--- src/rtl/seg7_multi_ctrl.sv ---
// Multi-digit 7-seg decoder with blink period counter and debounced push-button events.
// Optional build macro: SEG7_LEADING_BLANK_EN blanks leading zero digits (digit 0 always shown).
module seg7_multi_ctrl #(
    parameter int NUM_DIGITS     = 4,
    parameter int NUM_PUSH       = 4,
    parameter int PERIOD_W       = 28,
    parameter int PERIOD_DEFAULT = 25_000_000,
    parameter int DEB_CYCLES     = 50_000
) (
    input  logic                    clk_clk,
    input  logic                    reset_reset_n,
    input  logic [2:0]              addr,
    input  logic                    wr_en,
    input  logic [31:0]             wr_data,
    output logic [31:0]             rd_data,
    input  logic [NUM_PUSH-1:0]     push_n,
    output logic [7*NUM_DIGITS-1:0] hex_out,
    output logic [PERIOD_W-1:0]     period_out,
    output logic                    irq
);
    localparam int DW    = 4 * NUM_DIGITS;
    localparam int HW    = 7 * NUM_DIGITS;
    localparam int DEB_W = $clog2(DEB_CYCLES);
    localparam logic [PERIOD_W-1:0] RELOAD_RST = PERIOD_W'(PERIOD_DEFAULT);
    localparam logic [DEB_W-1:0]    DEB_LAST   = DEB_W'(DEB_CYCLES - 1);

    function automatic logic [6:0] seg_decode(input logic [3:0] n);
        logic [6:0] s;
        case (n)
            4'h0: s = 7'h40;
            4'h1: s = 7'h79;
            4'h2: s = 7'h24;
            4'h3: s = 7'h30;
            4'h4: s = 7'h19;
            4'h5: s = 7'h12;
            4'h6: s = 7'h02;
            4'h7: s = 7'h78;
            4'h8: s = 7'h00;
            4'h9: s = 7'h10;
            4'hA: s = 7'h08;
            4'hB: s = 7'h03;
            4'hC: s = 7'h46;
            4'hD: s = 7'h21;
            4'hE: s = 7'h06;
            default: s = 7'h0E;
        endcase
        return s;
    endfunction

    logic [DW-1:0]       digits_q, digits_d;
    logic [NUM_DIGITS-1:0] blink_q, blink_d;
    logic [PERIOD_W-1:0] reload_q, reload_d;
    logic [PERIOD_W-1:0] count_q, count_d;
    logic                phase_q, phase_d;
    logic [HW-1:0]       hex_q, hex_d;
    logic [NUM_PUSH-1:0] evt_q, evt_d;
    logic [NUM_PUSH-1:0] mask_q, mask_d;
    logic                irq_q, irq_d;
    logic [NUM_PUSH-1:0] sync1_q, sync2_q;
    logic [NUM_PUSH-1:0] stable_q, stable_d;
    logic [DEB_W-1:0]    deb_cnt_q [NUM_PUSH];
    logic [DEB_W-1:0]    deb_cnt_d [NUM_PUSH];
    logic [NUM_PUSH-1:0] press, w1c;
    logic [NUM_DIGITS-1:0] lead_blank;
    logic                unused_wr;
`ifdef SEG7_LEADING_BLANK_EN
    logic                lead;
`endif

    assign unused_wr = ^wr_data;

    always_comb begin
        digits_d = digits_q;
        blink_d  = blink_q;
        reload_d = reload_q;
        mask_d   = mask_q;
        w1c      = '0;
        if (wr_en) begin
            case (addr)
                3'd0: digits_d = wr_data[DW-1:0];
                3'd1: blink_d  = wr_data[NUM_DIGITS-1:0];
                3'd2: reload_d = wr_data[PERIOD_W-1:0];
                3'd3: w1c      = wr_data[NUM_PUSH-1:0];
                3'd4: mask_d   = wr_data[NUM_PUSH-1:0];
                default: ;
            endcase
        end
    end

    // A RELOAD write restarts the count but leaves the blink phase alone.
    always_comb begin
        count_d = count_q - 1'b1;
        phase_d = phase_q;
        if (wr_en && addr == 3'd2) begin
            count_d = wr_data[PERIOD_W-1:0];
        end else if (reload_q == '0) begin
            count_d = '0;
            phase_d = 1'b0;
        end else if (count_q == '0) begin
            count_d = reload_q;
            phase_d = ~phase_q;
        end
    end

    always_comb begin
        lead_blank = '0;
`ifdef SEG7_LEADING_BLANK_EN
        lead = 1'b1;
        for (int i = NUM_DIGITS - 1; i > 0; i--) begin
            if (digits_q[4*i +: 4] != 4'h0) lead = 1'b0;
            lead_blank[i] = lead;
        end
`endif
        for (int i = 0; i < NUM_DIGITS; i++) begin
            hex_d[7*i +: 7] = seg_decode(digits_q[4*i +: 4]);
            if (lead_blank[i] || (blink_q[i] && phase_q)) begin
                hex_d[7*i +: 7] = 7'h7F;
            end
        end
    end

    always_comb begin
        stable_d  = stable_q;
        deb_cnt_d = deb_cnt_q;
        for (int j = 0; j < NUM_PUSH; j++) begin
            if (sync2_q[j] == stable_q[j]) begin
                deb_cnt_d[j] = '0;
            end else if (deb_cnt_q[j] == DEB_LAST) begin
                stable_d[j]  = sync2_q[j];
                deb_cnt_d[j] = '0;
            end else begin
                deb_cnt_d[j] = deb_cnt_q[j] + 1'b1;
            end
        end
        // Set has priority over a same-cycle W1C of the same bit.
        press = stable_q & ~stable_d;
        evt_d = (evt_q & ~w1c) | press;
        irq_d = |(evt_q & mask_q);
    end

    always_ff @(posedge clk_clk or negedge reset_reset_n) begin
        if (!reset_reset_n) begin
            digits_q <= '0;
            blink_q  <= '0;
            reload_q <= RELOAD_RST;
            count_q  <= RELOAD_RST;
            phase_q  <= 1'b0;
            hex_q    <= '1;
            evt_q    <= '0;
            mask_q   <= '0;
            irq_q    <= 1'b0;
            sync1_q  <= '1;
            sync2_q  <= '1;
            stable_q <= '1;
            for (int j = 0; j < NUM_PUSH; j++) deb_cnt_q[j] <= '0;
        end else begin
            digits_q  <= digits_d;
            blink_q   <= blink_d;
            reload_q  <= reload_d;
            count_q   <= count_d;
            phase_q   <= phase_d;
            hex_q     <= hex_d;
            evt_q     <= evt_d;
            mask_q    <= mask_d;
            irq_q     <= irq_d;
            sync1_q   <= push_n;
            sync2_q   <= sync1_q;
            stable_q  <= stable_d;
            deb_cnt_q <= deb_cnt_d;
        end
    end

    always_comb begin
        rd_data = '0;
        case (addr)
            3'd0: rd_data[DW-1:0]         = digits_q;
            3'd1: rd_data[NUM_DIGITS-1:0] = blink_q;
            3'd2: rd_data[PERIOD_W-1:0]   = reload_q;
            3'd3: rd_data[NUM_PUSH-1:0]   = evt_q;
            3'd4: rd_data[NUM_PUSH-1:0]   = mask_q;
            default: ;
        endcase
    end

    assign hex_out    = hex_q;
    assign period_out = count_q;
    assign irq        = irq_q;
endmodule
--- config.mk ---
export PLATFORM = ihp-sg13g2
export DESIGN_NAME = seg7_multi_ctrl
export DESIGN_NICKNAME = d
export VERILOG_FILES = /design/src/rtl/seg7_multi_ctrl.sv
export SDC_FILE = /design/constraint.sdc
export NUM_CORES = 1
export LEC_CHECK = 0
export ABC_CLOCK_PERIOD_IN_PS = 2200
export BUFFER_PORTS_ARGS = -buffer_cell sg13g2_buf_2
export CORE_AREA = 17 17 186 189
export DETAILED_ROUTE_END_ITERATION = 8
export DIE_AREA = 0 0 203 206
export PLACE_DENSITY = 0.87
export SLEW_MARGIN = 15
export SYNTH_ARGS = -nofsm -noshare
export SYNTH_HDL_FRONTEND = slang
export SYNTH_SLANG_ARGS = --single-unit
--- constraint.sdc ---
create_clock -name clk_clk -period 2.2 [get_ports clk_clk]
set_clock_uncertainty 0.05 [all_clocks]
set_input_delay 0.22 -clock clk_clk [delete_from_list [all_inputs] [get_ports clk_clk]]
set_output_delay 0.22 -clock clk_clk [all_outputs]
set_load 0.02 [all_outputs]
* Word-level counts from Yosys, hierarchy flattened
Memory sizes are Yosys's and may differ from the RTL's. Cells that the tools add are included.
Word-level totals: memories 4, logic and storage cells 90, memory bits (writable) 0, latch bits 0, bits in registers 190, input bits 42, memory bits (read-only) 448
Cells by class: div/mod/pow operators 0, shifts and indexed selects 0, bitwise gates (word level) 8, magnitude comparators 0, eq/ne operators 12, multiplexer cells 30, multiply operators 0, add/subtract/negate cells 5, reduce and logical (&&, ||, !) cells 15
Memories:
- (name not given) | words 16, bits a word 7, rd ports 1, clocked after Yosys merged registers in 0, write ports 0, RTL line 29 | case (n)
- (name not given) | words 16, bits a word 7, rd ports 1, clocked after Yosys merged registers in 0, write ports 0, RTL line 29
- (name not given) | words 16, bits a word 7, rd ports 1, clocked after Yosys merged registers in 0, write ports 0, RTL line 29
- (name not given) | words 16, bits a word 7, rd ports 1, clocked after Yosys merged registers in 0, write ports 0, RTL line 29
Operator list (count):
- 2-to-1 mux 16 bit | 8
- 2-to-1 mux 28 bit | 3
- adder 16 x 1 -> 16 bit (second input constant) | 4
- equality test 16 bit (second input constant) | 4
- zero test 28 bit | 2
- 2-to-1 mux 7 bit | 4
- subtractor 28 x 1 -> 28 bit (second input constant) | 1
- case mux 12 bit (2 select lines) | 1
- case mux 4 bit (5 select lines) | 1
- bitwise AND 4 bit | 3
- 2-to-1 mux 12 bit | 1
- 2-to-1 mux 1 bit | 10
- AND reduction 2 bit | 5
- 2-to-1 mux 4 bit | 2
- inverter 4 bit | 2
- equality test 3 x 2 -> 1 bit (second input constant) | 2
- logical AND 1 bit | 5
- equality test 1 bit | 4
- OR 4 bit | 1
- OR reduction 4 bit | 1
- equality test 3 x 1 -> 1 bit (second input constant) | 1
- equality test 3 bit (second input constant) | 1
- zero test 3 bit | 1
- inverter 1 bit | 2
- nonzero test 2 bit | 1

* Depth between registers and ports, before layout
Gate-level depths: netlist of run 1.
word-level depth 6, depth in mapped cells 9

* Worst setup path before layout of run 1
OpenSTA, ideal clock, no wires.
path kind reg2reg, start point register count_q[0] (netlist: period_out[0]), end point register phase_q, stages on the path, launching flop included 8, arrival time 1.362 ns, setup slack 0.670 ns, clock period less this slack 1.530 ns, path buffers 2, library setup time 0.118 ns, cells stage by stage dfrbpq_1 buf_8 or4_1 buf_4 or4_1 nor4_2 and3_1 mux2_1
On the way: longest elaborated chain between the ends 3
RTL lines:
- start, declared | RTL line 53 | logic [PERIOD_W-1:0] count_q, count_d;
- start signal, assigned | RTL line 160 | count_q <= count_d;
- zero test 28 bit | RTL line 99 | end else if (count_q == '0) begin
- nonzero test 2 bit (no line)
- AND reduction 2 bit (no line)
- end signal, assigned | RTL line 161 | phase_q <= phase_d;
- end, declared | RTL line 54 | logic phase_q, phase_d;
Every way passes these cells. A chain may end at the register's enable or synchronous reset.

* Worst setup path after layout of run 1
start point register count_q[1] (netlist: period_out[1]), end point register count_q[23] (netlist: period_out[23])
On the way: longest elaborated chain between the ends 4, elaborated cells on any way between the ends 5
RTL lines:
- subtractor 28 x 1 -> 28 bit or zero test 28 bit (tied branches) | RTL line 92, 99
- 2-to-1 mux 28 bit * | RTL line 99
- 2-to-1 mux 28 bit * | RTL line 96 | end else if (reload_q == '0) begin
- 2-to-1 mux 28 bit * | RTL line 94 | if (wr_en && addr == 3'd2) begin
- net count_d[23] | RTL line 53
Mark *: on every way through the listed nets, which the timed path passes. The rest lies on a longest branch.

==> flow_metrics.tcl, run 1 <==
set metrics [dict create \
    status "finished, violations left" \
    violations "max-fanout violations" \
    cp_max_fo 8 \
    critPathRequiredTime_ns 2.38 \
    use_metal4_pct 0.682 \
    critPathCaptureType "register" \
    final.setup.tns_ns 0 \
    rsz0062_at_grt "no" \
    gp_congestion 0.501 \
    pwr-share-clk_pct 30.3 \
    worstHoldEndpoint "period_out[23]$_DFF_PN0_" \
    cts_hold_buf 28 \
    power.density_mw_per_mm2 507 \
    clkSinkCount 190 \
    crit_family "simple AND/OR/NAND/NOR gates" \
    clk_pin_slew_worst_paths_ns 0.03 \
    drc 0 \
    cts_tree "built" \
    die_w_um 203 \
    finalHoldViolations 0 \
    maxCapViolCount 0 \
    critPathSlowestCell "or4_1" \
    drv_fanout 1 \
    critPathLaunchType "register" \
    grt_use_metal3_pct 15.3 \
    fmax_mhz 563 \
    comb_power_share_pct 15.8 \
    initialDrtViolationCount 574 \
    clk_path_buf_depth 3 \
    reg2regPathDepth 8 \
    fin_cells 1301 \
    die_h_um 206 \
    cp_data_arrival_time_ns 1.95 \
    regArea_mm2 0.00931 \
    yosysTopAreaCellShare_pct 52.7 \
    grt_pass1_wl_um 53300 \
    viasPerCell 6.48 \
    hp-start "wr_data[23]" \
    first_pass_iters 5 \
    ant_nets 0 \
    area_growth_syn_to_layout_pct 17.8 \
    port_buffers 122 \
    synthCells 1090 \
    place_inst 1221 \
    clockRootBuffer "buf_8" \
    synth_area_leaders "dfrbpq_1 (53%), nor2_1 (5.5%), o21ai_1 (4.7%)" \
    yosysWarnings 1 \
    antenna_cells 0 \
    io_pins 131 \
    p_switching_uw 2360 \
    grt_busiest_layer "Metal2" \
    core_mm2 0.0287 \
    ys_ff_latch 190 \
    gr-total-overflow 0 \
    power_leakage_uw 0.654 \
    seqPwrFrac_pct 53.9 \
    yosysSeqAreaShare_pct 52.7 \
    drive_gt1_share_pct 13.8 \
    reg2reg_setup_slack_ns 0.43 \
    final.fill_count 1176 \
    wl_um 34200 \
    max_stage_delay_ns 0.33 \
    crit_top_cell "buf_2" \
    post_drt_wl_per_cell_um 26.3 \
    r2r_start "period_out[1]$_DFF_PN0_" \
    ir_drop_mv 6.94 \
    vias 8428 \
    grt_use_total_pct 10.8 \
    well_tap_count 0 \
    nNetsFinal 1343 \
    cp_cell_sequence "or4_1 -> nor4_1 -> buf_2 -> buf_2 -> buf_1 -> nand4_1 -> xnor2_1 -> o21ai_1" \
    antenna_found_initial 0 \
    yosys.cell_types.count 31 \
    multi_input_area_mm2 0.00716 \
    ctsResizeCount 0 \
    grt_pass1_vias 8029 \
    critical_path_class "reg -> reg" \
    htree_levels 5 \
    avgSynthCellArea_um2 16.2 \
    clk-insertion-delay-late_ns 0.37 \
    rows 45 \
    critPathBufInv 3 \
    start_util_pct 61.6 \
    numCtsBuffers 49 \
    postCtsSetupBuffers 0 \
    internal_power_uw 8200 \
    hpwl_um 25100 \
    yosysTopAreaCell "dfrbpq_1" \
    setup_viol 0 \
    grt_max_degree 17 \
    drv_slew 0 \
    final.min_clock_period_ns 1.77 \
    worst_slew_pin_slew_ns 0.375 \
    min_path_type "in -> reg" \
    timing.rr.end "period_out[23]$_DFF_PN0_" \
    timing.final.crit_share_pct 80.7 \
    use_metal2_pct 29.3 \
    synth_area_mm2 0.0177 \
    netSwitchingFraction_pct 22.3 \
    min_path_cells 3 \
    design.die.area_mm2 0.0418 \
    relSlewSlack_pct 85.0 \
]
worst max-delay path by stage:
| stage | startpoint | to | slack (ns) | depth (start not counted) |
|---|---|---|---|---|
| floorplan | period_out[0]$_DFF_PN0_ | phase_q$_DFFE_PN0P_ | 0.67 | 7 |
| global placement | period_out[0]$_DFF_PN0_ | period_out[5]$_DFF_PN0_ | 0.52 | 7 |
| detailed placement | period_out[0]$_DFF_PN0_ | period_out[23]$_DFF_PN0_ | 0.49 | 8 |
| CTS | period_out[0]$_DFF_PN0_ | period_out[23]$_DFF_PN0_ | 0.46 | 8 |
| global route | period_out[1]$_DFF_PN0_ | period_out[23]$_DFF_PN0_ | 0.28 | 8 |
| finish | period_out[1]$_DFF_PN0_ | period_out[23]$_DFF_PN0_ | 0.43 | 8 |
power by group through the flow:
| stage | clock network [uW] | registers, uW | logic (uW) |
|---|---|---|---|
| after floorplan | 0 | 5630 | 1060 |
| after global placement | 0 | 5690 | 1560 |
| after detailed placement | 0 | 5710 | 1600 |
| after CTS | 3210 | 5680 | 1650 |
| after global routing | 3360 | 5740 | 1820 |
| final | 3200 | 5690 | 1670 |
worst min-delay path, cell delays in order:
cell,delay [ns]
buf_2,0.06
nand2_1,0.06
o21ai_1,0.05
registers in the layout, indices dropped and copies added, names as in the netlist:
signal	flops
sync1_q	4
reload_q	28
stable_q	4
hex_out	28
digits_q	16
deb_cnt_q	64
mask_q	4
period_out	28
evt_q	4
phase_q	1
sync2_q	4
irq	1
blink_q	4
metal layers:
metal	routed length, um	part of all wire (%)
Metal2	18200	53
Metal3	13900	41
Metal4	1990	5.8
Metal5	115	0.34
synth_stat cells:
cell and number:
buf_1 72, or3_1 1, buf_4 1, a22oi_1 24, or4_1 6, inv_1 101, nand2_1 105, xor2_1 41
nor4_2 3, nor4_1 27, buf_8 1, nand3_1 35, nand4_1 29, or2_1 7, nor2b_1 9, and4_1 8
nor3_1 34, buf_2 9, nand2b_1 18, a21oi_1 31, tielo 1, nor2_1 133, o21ai_1 92, nand3b_1 2
dfrbpq_1 190, a221oi_1 30, and3_1 4, mux2_1 22, xnor2_1 39, and2_1 10, a21o_1 5
stage by stage:
step	util, %	setup slack (ns)	hold WS, ns	cell area (um2)	power, uW
after detailed placement	65.7	0.487	0.134	18800	7310
after floorplan	-	0.670	0.134	17700	6690
final	72.6	0.425	0.0190	20800	10600
after global placement	65.7	0.520	0.135	18800	7260
after CTS	72.5	0.460	0.00552	20800	10500
after global routing	72.6	0.279	0.00243	20800	10900
layout make-up:
cell class	count	share of cell area [%]
clock buffers	49	7.23
clock inverters	2	0.0523
inverters	101	2.64
multi-input cells	715	34.4
flip-flops and latches	190	44.7
tie cells	4	0.140
repair buffers	240	10.8
cell families after synthesis:
logic type / synth area share, %
AO/OA/AOI/OAI: 10.6
buffers and inverters: 6.75
other: 0.0411
AND/OR/NAND/NOR: 21.1
multiplexers: 2.26
XOR/XNOR: 6.57
flip-flops: 52.7
cells in the final DEF (no fill, tap or decap), types with 31 or more instances in the layout:
master and n:
a21oi_1 31, buf_1 84, buf_2 126, buf_8 34
dfrbpq_1 190, inv_1 103, nand2_1 105, nand3_1 35
nor2_1 133, nor3_1 34, o21ai_1 92, xnor2_1 39
xor2_1 41
No activity file was read; power rests on OpenSTA's default activity.
==> run 2: changes to the inputs <==
ABC_CLOCK_PERIOD_IN_PS = 1600   (was 2200)
CORE_AREA = 17 17 201 204   (was 17 17 186 189)
DIE_AREA = 0 0 218 221   (was 0 0 203 206)
PLACE_DENSITY = 0.78   (was 0.87)
clock period = 1.6 ns   (was 2.2 ns; I/O delays follow)
==> flow_metrics.tcl, run 2 (synthesis results as in run 1) <==
set metrics [dict create \
    core_mm2 0.0333 \
    rows 48 \
    hpwl_um 26100 \
    final.min_clock_period_ns 1.50 \
    r2r_start "period_out[2]$_DFF_PN0_" \
    power_leakage_uw 0.917 \
    worstHoldEndpoint "period_out[20]$_DFF_PN1_" \
    clk-insertion-delay-late_ns 0.37 \
    port_buffers 122 \
    largest_reg_flops 64 \
    cts_tree "built" \
    grt_use_metal3_pct 13.7 \
    min_path_cells 3 \
    rsz0062_at_grt "no" \
    grt_busiest_layer "Metal2" \
    ir_drop_mv 32.7 \
    initialDrtViolationCount 690 \
    cp_max_fo 8 \
    fmax_mhz 668 \
    critPathSlowestCell "and4_1" \
    grt_pass1_vias 8208 \
    timing.final.crit_share_pct 93.5 \
    well_tap_count 0 \
    gr-total-overflow 0 \
    first_pass_iters 5 \
    clk_path_buf_depth 3 \
    design.die.area_mm2 0.0482 \
    critPathRequiredTime_ns 1.79 \
    final_common_cell "dfrbpq_1" \
    finalHoldViolations 0 \
    gp_congestion 0.474 \
    drv_slew 0 \
    worst_slew_pin_slew_ns 0.318 \
    power.density_mw_per_mm2 692 \
    die_w_um 218 \
    clockRootBuffer "buf_8" \
    status "finished, violations left" \
    antenna_cells 0 \
    io_pins 131 \
    numCtsBuffers 49 \
    drive_gt1_share_pct 13.9 \
    largest-register "deb_cnt_q" \
    drv_fanout 1 \
    final.setup.tns_ns 0 \
    hp-start "wr_en" \
    critPathLaunchType "register" \
    post_drt_wl_per_cell_um 25.9 \
    nNetsFinal 1369 \
    critPathBufInv 2 \
    setup_viol 0 \
    grt_max_degree 17 \
    relSlewSlack_pct 87.3 \
    timing.rr.end "period_out[17]$_DFF_PN0_" \
    grt_pass1_wl_um 53900 \
    use_metal4_pct 0.389 \
    vias 8398 \
    grt_use_total_pct 9.46 \
    critical_path_class "reg -> reg" \
    max_stage_delay_ns 0.26 \
    power_uw 14600 \
    use_metal2_pct 25.2 \
    clk_pin_slew_worst_paths_ns 0.03 \
    critPathCaptureType "register" \
    crit_family "simple AND/OR/NAND/NOR gates" \
    cp_cell_sequence "or4_1 -> nor4_1 -> buf_2 -> buf_1 -> and4_1 -> and3_1 -> a221oi_1" \
    drc 0 \
    min_path_type "in -> reg" \
    cp_data_arrival_time_ns 1.69 \
    start_util_pct 53.1 \
    clkSinkCount 190 \
    htree_levels 5 \
    area_growth_syn_to_layout_pct 19.1 \
    violations "max-fanout violations" \
    ant_nets 0 \
    maxCapViolCount 0 \
    final_cell_mix "dfrbpq_1 (190), nor2_1 (133), buf_2 (127), nand2_1 (105), buf_1 (105)" \
    final.fill_count 1590 \
    wl_um 34400 \
    reg2regPathDepth 7 \
    reg2reg_setup_slack_ns 0.10 \
    viasPerCell 6.33 \
    antenna_found_initial 0 \
    die_h_um 221 \
]
## run 2: cell count changes in the layout (fill, tap and decap cells not counted)
cell	change
buf_4	+1
buf_2	+1
inv_1	-3
buf_1	+21
inv_2	+3
dlygate4sd3_1	+3
## run 2: final cells by class
cell class | instances | area, um2 | share of cell area (%)
clock buffer | 49 | 1500 | 7.15
clock inverter | 2 | 10.9 | 0.0517
inverter | 101 | 555 | 2.64
multi-input combinational | 715 | 7160 | 34.0
sequential | 190 | 9310 | 44.2
tie | 4 | 29.0 | 0.138
timing repair buffer | 266 | 2470 | 11.8
## run 2: stage by stage
step                utilization (%)  worst slack [ns]  hold WS [ns]  area, um2  cells
finish                         63.2             0.103        0.0853      21000   1327
global route                   63.2           0.00631        0.0819      21000   1327
CTS                            63.2            0.0502        0.0712      21000   1326
detailed placement             57.1             0.141         0.134      19000   1243
global placement               57.1             0.155         0.134      19000   1243
floorplan                         -            0.0696         0.134      17700   1093
## run 2: metal layers
layer / part of all wire (%) / wire length [um]
Metal5: 0 / 0
Metal4: 5.5 / 1900
Metal3: 41 / 14200
Metal2: 53 / 18300
## run 2: worst max path at each step
stage	start	to	slack, ns	cells past startpoint
3_5_place_dp	period_out[2]$_DFF_PN0_	period_out[17]$_DFF_PN0_	0.14	7
2_1_floorplan	period_out[0]$_DFF_PN0_	phase_q$_DFFE_PN0P_	0.07	7
4_1_cts	digits_q[3]$_DFFE_PN0P_	rd_data[3]	0.05	5
6_report	period_out[2]$_DFF_PN0_	period_out[17]$_DFF_PN0_	0.10	7
3_3_place_gp	period_out[5]$_DFF_PN0_	period_out[17]$_DFF_PN0_	0.15	7
5_1_grt	digits_q[2]$_DFFE_PN0P_	rd_data[2]	0.006	5
## run 2: power breakdown
part | internal [uW] | switching (uW) | total, uW
clock | 2970 | 1450 | 4420
combinational | 958 | 1370 | 2330
sequential | 7370 | 434 | 7800
## run 2: timing repair
item                                    in CTS  in global routing
hold buffers                                32                  0
endpoints found under the hold margin       71                  0
setup buffers                                0                  1
endpoints found under the setup margin       0                  5
resized for setup                            0                  4
## run 2: worst register-to-register path, stage delays in order (launching register included)
cell      delay (ns)
dfrbpq_1        0.21
or4_1           0.23
nor4_1          0.16
buf_2           0.16
buf_1           0.10
and4_1          0.26
and3_1          0.16
a221oi_1        0.04
